`config.mk`:
```
export PLATFORM = ihp-sg13g2
export DESIGN_NAME = sys_time_sync_ctrl_flat
export DESIGN_NICKNAME = d
export VERILOG_FILES = /design/src/rtl/sys_time_sync_ctrl_pkg.sv /design/src/rtl/sys_time_sync_ctrl_if.sv /design/src/rtl/sys_time_sync_ctrl_sync0_edge_det.sv /design/src/rtl/sys_time_sync_ctrl.sv /design/src/flat_wrapper.sv
export SDC_FILE = /design/constraint.sdc
export NUM_CORES = 1
export LEC_CHECK = 0
export BUFFER_PORTS_ARGS = -buffer_cell sg13g2_buf_2
export CORE_MARGIN = 22
export CORE_UTILIZATION = 50
export DETAILED_ROUTE_END_ITERATION = 8
export PLACE_DENSITY = 0.72
export SLEW_MARGIN = 20
export SYNTH_ARGS = -nofsm -noshare
export SYNTH_HDL_FRONTEND = slang
export SYNTH_HIERARCHICAL = 1
export SYNTH_SLANG_ARGS = --single-unit
```
`constraint.sdc`:
```
create_clock -name CLK_163P84M -period 4.8 [get_ports CLK_163P84M]
set_input_delay 0.24 -clock CLK_163P84M [delete_from_list [all_inputs] [get_ports CLK_163P84M]]
set_output_delay 0.24 -clock CLK_163P84M [all_outputs]
set_load 0.02 [all_outputs]
```
`src/rtl/sys_time_sync_ctrl_pkg.sv`:
```
// Shared types and helpers for the SYS_TIME alignment block.
// Holds the controller state encoding and the error saturation helper.
package sys_time_pkg;

    localparam int SYS_TIME_W = 64;
    localparam int ERR_W      = 32;

    typedef enum logic [1:0] {
        WAIT_LOCK  = 2'd0,
        WAIT_SET   = 2'd1,
        WAIT_FIRST = 2'd2,
        RUN        = 2'd3
    } sync_state_e;

    // Clamp a signed 64-bit error into the signed 32-bit ERR range.
    function automatic logic signed [ERR_W-1:0] sat_err(
        input logic signed [SYS_TIME_W-1:0] v
    );
        logic [SYS_TIME_W-ERR_W:0] sign_ext;
        sign_ext = {(SYS_TIME_W-ERR_W+1){v[SYS_TIME_W-1]}};
        if (v[SYS_TIME_W-1:ERR_W-1] == sign_ext)
            return v[ERR_W-1:0];
        else if (v[SYS_TIME_W-1])
            return {1'b1, {(ERR_W-1){1'b0}}};
        else
            return {1'b0, {(ERR_W-1){1'b1}}};
    endfunction

endpackage

```
`src/rtl/sys_time_sync_ctrl_if.sv`:
```
// Configuration and status bundle between the controller register
// block (master) and the SYS_TIME alignment block (slave).
interface sys_time_sync_ctrl_if;

    logic                              SET;
    logic [sys_time_pkg::SYS_TIME_W-1:0] SYNC_TIME;
    logic [31:0]                       SYNC_CYCLE;
    logic [sys_time_pkg::SYS_TIME_W-1:0] SYS_TIME;
    logic                              SYNCED;
    logic [sys_time_pkg::ERR_W-1:0]    ERR;
    logic                              SLEWING;

    modport master (
        output SET, SYNC_TIME, SYNC_CYCLE,
        input  SYS_TIME, SYNCED, ERR, SLEWING
    );

    modport slave (
        input  SET, SYNC_TIME, SYNC_CYCLE,
        output SYS_TIME, SYNCED, ERR, SLEWING
    );

endinterface

```
`src/rtl/sys_time_sync_ctrl_sync0_edge_det.sv`:
```
// Two-flop synchronizer plus rising-edge pulse for an asynchronous
// ESC input; the pulse is exactly one clock wide.
module sync0_edge_det (
    input  logic clk,
    input  logic rst_n,
    input  logic din,
    output logic rise
);

    logic [2:0] sh_q;

    // Shift the pin through two metastability flops and one history flop.
    always_ff @(posedge clk or negedge rst_n) begin
        if (!rst_n)
            sh_q <= '0;
        else
            sh_q <= {sh_q[1:0], din};
    end

    assign rise = sh_q[1] & ~sh_q[2];

endmodule

```
`src/rtl/sys_time_sync_ctrl.sv`:
```
// Global SYS_TIME counter aligned to the EtherCAT SYNC0 pulse:
// hard load on first edge, +-1 tick slewing, hard reload on large error.
module sys_time_sync_ctrl
    import sys_time_pkg::*;
#(
    parameter int unsigned SYNC_LATENCY    = 3,
    parameter int unsigned ADJUST_INTERVAL = 256,
    parameter int unsigned MAX_ERR         = 4096
) (
    input  logic                 CLK_163P84M,
    input  logic                 RESET_N,
    input  logic                 LOCKED,
    input  logic                 SYNC0,
    sys_time_sync_ctrl_if.slave  cfg
);

    localparam int ADJ_W = $clog2(ADJUST_INTERVAL);
    localparam logic [ADJ_W-1:0] ADJ_LAST = ADJ_W'(ADJUST_INTERVAL - 1);
    localparam logic [SYS_TIME_W-1:0] LAT = SYS_TIME_W'(SYNC_LATENCY);
    localparam logic signed [SYS_TIME_W-1:0] MAX_POS = SYS_TIME_W'(MAX_ERR);
    localparam logic signed [SYS_TIME_W-1:0] MAX_NEG = -MAX_POS;

    sync_state_e state_q, state_d;

    logic                         edge_e;
    logic [SYS_TIME_W-1:0]        sys_time_q, time_d;
    logic [SYS_TIME_W-1:0]        target_q, target_d;
    logic [31:0]                  cycle_q, cycle_d;
    logic                         synced_q, synced_d;
    logic signed [ERR_W-1:0]      err_q, err_d;
    logic signed [ERR_W-1:0]      resid_q, resid_d;
    logic signed [SYS_TIME_W-1:0] meas_q, meas_d;
    logic                         apply_q, apply_d;
    logic [ADJ_W-1:0]             adj_cnt_q;
    logic                         adj_fire;

    logic signed [SYS_TIME_W-1:0] meas_err;
    logic                         hard_err;
    logic                         lock_lost;
    logic                         do_set;
    logic                         do_first;
    logic                         do_meas;
    logic                         in_run;

    sync0_edge_det u_sync0 (
        .clk   (CLK_163P84M),
        .rst_n (RESET_N),
        .din   (SYNC0),
        .rise  (edge_e)
    );

    // Error of the current count against where the edge says it should be.
    assign meas_err = target_q + LAT - sys_time_q - 64'd1;
    assign hard_err = (meas_q > MAX_POS) || (meas_q < MAX_NEG);
    assign adj_fire = (adj_cnt_q == ADJ_LAST);
    assign in_run   = (state_q == RUN);

    // Free-running slew pacing counter.
    always_ff @(posedge CLK_163P84M or negedge RESET_N) begin
        if (!RESET_N)
            adj_cnt_q <= '0;
        else if (adj_fire)
            adj_cnt_q <= '0;
        else
            adj_cnt_q <= adj_cnt_q + ADJ_W'(1);
    end

    // Controller state register.
    always_ff @(posedge CLK_163P84M or negedge RESET_N) begin
        if (!RESET_N)
            state_q <= WAIT_LOCK;
        else
            state_q <= state_d;
    end

    // Next state; lock loss beats SET, and SET beats a same-cycle edge.
    always_comb begin
        state_d   = state_q;
        lock_lost = 1'b0;
        do_set    = 1'b0;
        do_first  = 1'b0;
        do_meas   = 1'b0;
        if (!LOCKED) begin
            state_d   = WAIT_LOCK;
            lock_lost = 1'b1;
        end else begin
            unique case (state_q)
                WAIT_LOCK: state_d = WAIT_SET;
                WAIT_SET: begin
                    if (cfg.SET) begin
                        do_set  = 1'b1;
                        state_d = WAIT_FIRST;
                    end
                end
                WAIT_FIRST: begin
                    if (cfg.SET) begin
                        do_set = 1'b1;
                    end else if (edge_e) begin
                        do_first = 1'b1;
                        state_d  = RUN;
                    end
                end
                RUN: begin
                    if (cfg.SET) begin
                        do_set  = 1'b1;
                        state_d = WAIT_FIRST;
                    end else if (edge_e) begin
                        do_meas = 1'b1;
                    end
                end
                default: state_d = WAIT_LOCK;
            endcase
        end
    end

    // Time, target and residual updates for the current cycle.
    always_comb begin
        time_d   = sys_time_q;
        target_d = target_q;
        cycle_d  = cycle_q;
        synced_d = synced_q;
        err_d    = err_q;
        resid_d  = resid_q;
        meas_d   = meas_q;
        apply_d  = 1'b0;
        unique case (1'b1)
            lock_lost: begin
                synced_d = 1'b0;
                resid_d  = '0;
            end
            do_set: begin
                time_d   = sys_time_q + 64'd1;
                target_d = cfg.SYNC_TIME;
                cycle_d  = cfg.SYNC_CYCLE;
                synced_d = 1'b0;
                resid_d  = '0;
            end
            do_first: begin
                time_d   = target_q + LAT;
                target_d = target_q + 64'(cycle_q);
                synced_d = 1'b1;
                err_d    = '0;
            end
            do_meas: begin
                time_d   = sys_time_q + 64'd1;
                target_d = target_q + 64'(cycle_q);
                err_d    = sat_err(meas_err);
                meas_d   = meas_err;
                apply_d  = 1'b1;
            end
            default: begin
                if (in_run && apply_q) begin
                    if (hard_err) begin
                        time_d  = sys_time_q + 64'd1 + $unsigned(meas_q);
                        resid_d = '0;
                    end else begin
                        time_d  = sys_time_q + 64'd1;
                        resid_d = meas_q[ERR_W-1:0];
                    end
                end else if (in_run && adj_fire && resid_q > 0) begin
                    time_d  = sys_time_q + 64'd2;
                    resid_d = resid_q - 32'sd1;
                end else if (in_run && adj_fire && resid_q < 0) begin
                    resid_d = resid_q + 32'sd1;
                end else if (state_q != WAIT_LOCK) begin
                    time_d = sys_time_q + 64'd1;
                end
            end
        endcase
    end

    // Datapath registers.
    always_ff @(posedge CLK_163P84M or negedge RESET_N) begin
        if (!RESET_N) begin
            sys_time_q <= '0;
            target_q   <= '0;
            cycle_q    <= '0;
            synced_q   <= 1'b0;
            err_q      <= '0;
            resid_q    <= '0;
            meas_q     <= '0;
            apply_q    <= 1'b0;
        end else begin
            sys_time_q <= time_d;
            target_q   <= target_d;
            cycle_q    <= cycle_d;
            synced_q   <= synced_d;
            err_q      <= err_d;
            resid_q    <= resid_d;
            meas_q     <= meas_d;
            apply_q    <= apply_d;
        end
    end

    assign cfg.SYS_TIME = sys_time_q;
    assign cfg.SYNCED   = synced_q;
    assign cfg.ERR      = err_q;
    assign cfg.SLEWING  = (resid_q != '0);

endmodule

```
`src/flat_wrapper.sv`:
```
// flat-port wrapper written by rule: the top's interface ports become plain ports
module sys_time_sync_ctrl_flat import sys_time_pkg::*;
#(
    parameter int unsigned SYNC_LATENCY    = 3,
    parameter int unsigned ADJUST_INTERVAL = 256,
    parameter int unsigned MAX_ERR         = 4096
)
  (CLK_163P84M, RESET_N, LOCKED, SYNC0, cfg_SET, cfg_SYNC_TIME, cfg_SYNC_CYCLE, cfg_SYS_TIME, cfg_SYNCED, cfg_ERR, cfg_SLEWING);
  sys_time_sync_ctrl_if cfg_i ();
  input  logic CLK_163P84M;
  input  logic RESET_N;
  input  logic LOCKED;
  input  logic SYNC0;
  input wire logic [$bits(cfg_i.SET)-1:0] cfg_SET;
  input wire logic [$bits(cfg_i.SYNC_TIME)-1:0] cfg_SYNC_TIME;
  input wire logic [$bits(cfg_i.SYNC_CYCLE)-1:0] cfg_SYNC_CYCLE;
  output wire logic [$bits(cfg_i.SYS_TIME)-1:0] cfg_SYS_TIME;
  output wire logic [$bits(cfg_i.SYNCED)-1:0] cfg_SYNCED;
  output wire logic [$bits(cfg_i.ERR)-1:0] cfg_ERR;
  output wire logic [$bits(cfg_i.SLEWING)-1:0] cfg_SLEWING;
  assign cfg_i.SET = cfg_SET;
  assign cfg_i.SYNC_TIME = cfg_SYNC_TIME;
  assign cfg_i.SYNC_CYCLE = cfg_SYNC_CYCLE;
  assign cfg_SYS_TIME = cfg_i.SYS_TIME;
  assign cfg_SYNCED = cfg_i.SYNCED;
  assign cfg_ERR = cfg_i.ERR;
  assign cfg_SLEWING = cfg_i.SLEWING;
  sys_time_sync_ctrl #(.SYNC_LATENCY(SYNC_LATENCY), .ADJUST_INTERVAL(ADJUST_INTERVAL), .MAX_ERR(MAX_ERR)) u_core (.CLK_163P84M(CLK_163P84M), .RESET_N(RESET_N), .LOCKED(LOCKED), .SYNC0(SYNC0), .cfg(cfg_i));
endmodule
```
==> results.md, run 1 <==
- Crit path time final: 4.88 ns
- Yosys cell types: 39
- Largest net degree at the start of global routing: 9
- CTS Buffer Depth: 3
- Worst-skew pair later-pin latency: 0.29 ns
- PnR worst setup slack: -0.0796 ns
- Clock transition at path regs: 0.03 ns
- Top-count cell post-synth: o21ai_1
- Worst path top cell family by delay: buffers and inverters
- Wire length per cell: 31.7 µm
- Critical path class: register to register
- P per Cell Area: 190 mW/mm²
- Clock buffer count from CTS: 47
- Drt first-iter violations: 3150
- IO Port Bufs: 198
- Final-stage net count: 5480
- Worst EP required: 4.97 ns
- Core area: 0.119 mm²
- Max Slew Vio Count: 0
- Vert. Die Dim: 392 µm
- Pins over their fanout limit: 0
- Non-Filler Instances: 5380
- H-tree depth: 3
- Root Buffer Master: buf_16
- Initial antenna violation count: 0
- Gpl congestion: 0.547
- Number of well taps: 0
- Crit share post-route: 102%
- WL final: 170 mm
- Vias per inst: 7.02
- Crit-path max FO: 3
- LEAKAGE: 3680 nW
- Synth Register Bits: 303
- Synth Flop Type: dfrbpq_1
- CTS tree: built
- Most used cell, CP: buf_1
- Pre-CTS setup slack: -0.136 ns
- MaxCap Viol Count: 0
- Crit. End Element: register
- Fillcell total: 7011
- Die area: 0.153 mm²
- VDD IR-drop max: 0.00577 V
- Min-Delay Path Class: primary input to register
- Bufs and invs on worst path: 47
- YS warnings: 5
- Final hold viol count: 0
- Share of the synthesized area in the top cell type: 24.6%
- Synth cell count leaders: 590 x o21ai_1, 505 x buf_1, 496 x nand2_1
- Biggest area consumer among synthesized cells: dfrbpq_1
- Vias in the first global route: 34200
- Total GRT Usage: 13.7%
- Share of layout cells above drive strength 1: 7.62%
- Clock skew: 0.0162 ns
- Worst EP arrival: 5.05 ns
- Pwr Total: 12.4 mW
- Fin Hold WS: 0.106 ns
- Worst path slowest cell: or4_1
- Synthesized area: 0.0604 mm²
- Vias: 37700
- Antenna-violating nets left: 0
- Dpl hpwl: 138 mm
- Slew headroom: 67.3%
- DRC Markers: 0
- Area grow syn2layout: 7.95%
- CP peak stage delay: 0.29 ns
- Post-synthesis sequential area ratio: 24.6%
- Syn nets: 5096
- Final Util: 54.6%
- CTS Sinks: 303
- Failing checks: negative setup slack
- Mapped Avg Cell Area: 12.1 µm²
- Outcome: finished with violations
- Post-synthesis cell count: 4995
- Diode count: 0
- Initial Util: 50.6%
- Io pins: 199
- Placed cell count: 5207
- Placement Rows: 91
- Detailed Routing Iterations Pass 1: 5
- Grt ovf: 0
- Slew @ Worst Pin: 0.821 ns
- Ranking of synthesized cells by area: dfrbpq_1 25%, xnor2_1 9.2%, o21ai_1 8.9%
- Die X: 392 µm
- Final Setup Violations: 7
- Startpoint Class: register
- First-pass GRT wire length: 248 mm
- RSZ-0062 raised after global routing: yes
- Fmax: 205 MHz
-- per-stage QoR --
step	setup TNS [ns]	area, µm²
after global placement	-0.424	61600
final	-0.194	65200
after detailed placement	-3.16	61600
after global routing	-10.03	65200
after CTS	0	64000
after floorplan	0	60400
-- final cells by class --
type                    instances  area, µm²  share of cell area [%]
clock inverters                 1       5.44                 0.00835
repair buffers               1034       8460                    13.0
multi-input cells            3777      38500                    59.0
flip-flops and latches        303      14800                    22.8
inverters                     216       1180                    1.81
clock buffers                  49       2220                    3.41
-- kinds of logic (layout without fill, tap and decap cells) --
family	count (synthesis)	count (layout)	share of synthesized area, %
flip-flops	303	303	24.6
buffers and inverters	915	1300	12.1
AND/OR/NAND/NOR	1900	1900	27.6
multiplexers	52	52	1.56
AO/OA/AOI/OAI	1342	1342	22.5
XOR/XNOR	483	483	11.6
-- flip-flops by register name, summed over array words and instances (netlist names) --
name,flops
u_core/target_q,64
u_core/cycle_q,32
u_core/state_q,2
u_core/cfg.ERR,32
u_core/u_sync0/sh_q,3
u_core/meas_q,64
u_core/resid_q,32
u_core/cfg.SYNCED,1
u_core/apply_q,1
u_core/adj_cnt_q,8
u_core/cfg.SYS_TIME,64
-- metal layers --
metal,GRT usage (%),up-vias,routed length (µm)
Metal1,-,17900,-
Metal2,31.2,17700,75100
Metal3,23.5,2060,79500
Metal4,0.772,58,14700
Metal5,0.188,-,861
-- cell usage in the layout (no fill, tap or decap), types with 8 or more instances in the layout --
master and n:
nand3b_1 16, o21ai_1 590, dfrbpq_1 302, nor4_1 57, buf_4 18, nand2_2 12
nor2b_1 60, nor4_2 18, nor3_1 147, nand3_1 173, and3_1 47, nor2_1 437
nor3_2 17, or4_1 16, or3_1 23, a221oi_1 125, and4_1 45, nor2_2 8
mux2_1 52, xor2_1 100, buf_16 49, inv_1 216, a22oi_1 120, xnor2_1 383
nand2b_1 79, nand2_1 490, and2_1 96, nand4_1 92, buf_1 750, a21o_1 134
buf_2 242, a21oi_2 13, or2_1 61, a21oi_1 358, buf_8 23
-- worst register-to-register path: cells and delay by family, from the launching register on --
kind / cells / stage delay, ns
compound gates: 1 / 0.11
xor+xnor: 2 / 0.28
buf+inv: 47 / 3.33
flops: 1 / 0.19
simple gates: 5 / 0.82
-- worst paths after layout --
| kind | startpoint | endpoint | slack [ns] | cells after the start |
|---|---|---|---|---|
| min in group asynchronous | RESET_N | u_core/target_q[5] | 0.31 | 1 |
| max in group asynchronous | RESET_N | u_core/target_q[47] | 3.28 | 6 |
| setup / recovery | u_core/target_q[4] | u_core/meas_q[17] | -0.08 | 55 |
| setup reg to reg | u_core/target_q[4] | u_core/meas_q[17] | -0.08 | 55 |
| hold reg to reg | u_core/u_sync0/sh_q[0] | u_core/u_sync0/sh_q[1] | 0.19 | 0 |
| hold / removal | cfg_SYNC_CYCLE[17] | u_core/cycle_q[17] | 0.11 | 3 |
-- timing repair --
| item | in CTS | in global routing |
|---|---|---|
| hold buffers | 1 | 0 |
| endpoints found under the hold margin | 1 | 0 |
| pin swaps | 10 | 83 |
| setup endpoints to repair | 36 | 71 |
| setup buffers | 7 | 142 |
| cloned | 0 | 0 |
| resized for setup | 6 | 63 |
-- power breakdown --
group / total (mW) / switching, mW / internal [mW]
Sequential: 4.50 / 0.424 / 4.08
Combinational: 5.51 / 3.43 / 2.08
Clock: 2.35 / 0.860 / 1.49
Note: power is estimated with default switching activity, not from simulation.
==> run 2, diff against run 1 <==
- SKIP_LAST_GASP: not set -> 1
==> results.md, run 2 (synthesis results as in run 1) <==
- Most frequent cells in the layout: 751 x buf_1, 590 x o21ai_1, 490 x nand2_1
- Diode count: 0 (unchanged)
- NetSw: 4.71 mW (about the same)
- Number of well taps: 0 (unchanged)
- Most used cell, CP: buf_1
- Worst path slowest cell: or4_1
- Setup TNS: -0.423 ns (-0.229 ns)
- Slew headroom: 65.6% (-1.7 points)
- MaxCap Viol Count: 0 (unchanged)
- Failing checks: negative setup slack
- P per Cell Area: 190 mW/mm² (about the same)
- Vert. Die Dim: 392 µm (unchanged)
- Worst path top cell family by delay: buffers and inverters
- Antenna-violating nets left: 0 (unchanged)
- Critical path depth in cells: 55 (unchanged)
- Total GRT Usage: 13.7% (unchanged)
- WL final: 170 mm (about the same)
- VDD IR-drop max: 0.00586 V (+1.6%)
- Critical path class: register to register
- Worst reg2reg path depth: 55 (unchanged)
- Wire length per cell: 31.7 µm (about the same)
- Io pins: 199 (unchanged)
- Initial Util: 50.6% (unchanged)
- Pre-CTS setup slack: -0.136 ns (unchanged)
- Reg2reg setup slack: -0.19 ns (-0.11 ns)
- PnR worst setup slack: -0.193 ns (-0.114 ns)
- Combinational share of power: 44.6% (about the same)
- FF-to-FF Start: u_core/target_q[0]
- Internal power: 7.65 mW (about the same)
- Detailed Routing Iterations Pass 1: 6 (+1)
- LEAKAGE: 3680 nW (about the same)
- Pins over their fanout limit: 0 (unchanged)
- CTS tree: built
- Worst EP arrival: 5.17 ns (+0.12 ns)
- DRC Markers: 0 (unchanged)
- CTS Sinks: 303 (unchanged)
- Bufs and invs on worst path: 47 (unchanged)
- Die area: 0.153 mm² (unchanged)
- Root Buffer Master: buf_16
- Die X: 392 µm (unchanged)
- Hold Path Origin: cfg_SYNC_CYCLE[17]
- Max Slew Vio Count: 0 (unchanged)
- Final Setup Violations: 6 (-1)
- Initial antenna violation count: 0 (unchanged)
- Sw frac: 38.1% (about the same)
- Clock power frac: 19.0% (about the same)
- Clock skew: 0.0157 ns (-0.000517 ns)
- Pwr Total: 12.4 mW (about the same)
- Placement Rows: 91 (unchanged)
- RSZ-0062 raised after global routing: yes
- Vias: 37600 (-0.43%)
- Min-Delay Path Class: primary input to register
- Startpoint Class: register
- H-tree depth: 3 (unchanged)
- IO Port Bufs: 198 (unchanged)
- Most common cell after layout, fill and taps aside: buf_1
- Outcome: finished with violations
- Clock buffer count from CTS: 47 (unchanged)
- Fmax: 200 MHz (-2.3%)
- Worst EP required: 4.98 ns (about the same)
- Final hold viol count: 0 (unchanged)
- Dpl hpwl: 138 mm (unchanged)
- Worst-skew pair later-pin latency: 0.29 ns (about the same)
- First-pass GRT wire length: 248 mm (unchanged)
- Crit share post-route: 104% (+2.4 points)
- Clock transition at path regs: 0.03 ns (about the same)
- CP peak stage delay: 0.27 ns (-0.02 ns)
- Crit-path max FO: 3 (unchanged)
- Largest net degree at the start of global routing: 9 (unchanged)
- Worst Setup EP: u_core/cfg.ERR[17]
- Gpl congestion: 0.547 (unchanged)
- Vias per inst: 6.99 (-0.43%)
- R2r endpoint: u_core/cfg.ERR[17]
- Final-stage net count: 5480 (unchanged)
- Crit path launch: u_core/target_q[0]
- Slew @ Worst Pin: 0.864 ns (+0.0430 ns)
- Vias in the first global route: 34200 (unchanged)
- Crit. End Element: register
- Share of layout cells above drive strength 1: 7.60% (-0.019 points)
- Area grow syn2layout: 7.95% (about the same)
- Crit path time final: 4.99 ns (+0.114 ns)
- CTS Buffer Depth: 3 (unchanged)
- Core area: 0.119 mm² (unchanged)
- Final Util: 54.6% (about the same)
- Seq pwr share: 36.4% (about the same)
- Drt first-iter violations: 3133 (-0.54%)
- Grt ovf: 0 (unchanged)
## run 2: cell types whose count changed in the layout (fill, tap and decap cells not counted)
cell and change:
buf_2 -1, buf_1 +1
## run 2: area by class of cell
type                       instances  area (µm²)
clock inverter                     1        5.44
sequential                       303       14800
timing repair buffer            1034        8460
clock buffer                      49        2220
fill                            7012       54200
multi-input combinational       3777       38500
inverter                         216        1180
## run 2: worst min path at each step
stage | to | slack [ns] | depth (start not counted)
after floorplan | u_core/u_sync0/sh_q[1] | 0.18 | 0
after global placement | u_core/u_sync0/sh_q[1] | 0.18 | 0
after detailed placement | u_core/u_sync0/sh_q[1] | 0.19 | 0
after CTS | u_core/target_q[7] | 0.03 | 3
after global routing | u_core/target_q[8] | 0.03 | 3
final | u_core/cycle_q[17] | 0.11 | 3
## run 2: timing repair
item	4_1_cts	5_1_grt
endpoints found under the hold margin	1	0
setup endpoints to repair	36	71
pin swaps	9	82
gates cloned	0	0
hold buffers	1	0
setup buffers	7	142
resized for setup	6	62
## run 2: power groups by stage
stage	clock network [mW]	registers [mW]	logic, mW
after floorplan	0	4.29	3.94
after global placement	0	4.50	5.12
after detailed placement	0	4.51	5.20
after CTS	2.34	4.49	5.26
after global routing	2.44	4.56	5.97
final	2.34	4.50	5.52
## run 2: worst register-to-register path, delay by kind of cell (launching register included)
family,cells,stage delay (ns)
buffers and inverters,47,3.40
flip-flops,1,0.18
AO/OA/AOI/OAI,2,0.23
AND/OR/NAND/NOR,4,0.74
XOR/XNOR,2,0.32
## run 2: per-stage QoR
stage	hold slack, ns	instances	instance area, µm²
finish	0.107	5380	65200
global route	0.0310	5380	65200
CTS	0.0346	5265	64000
detailed placement	0.186	5207	61600
global placement	0.185	5207	61600
floorplan	0.184	4995	60400
## run 2: metal layers
layer	vias to the layer above	track usage (%)	wire (µm)
Metal2	17600	31.2	75500
Metal4	65	0.772	14400
Metal1	17900	-	-
Metal5	-	0.188	948
Metal3	1970	23.5	79500
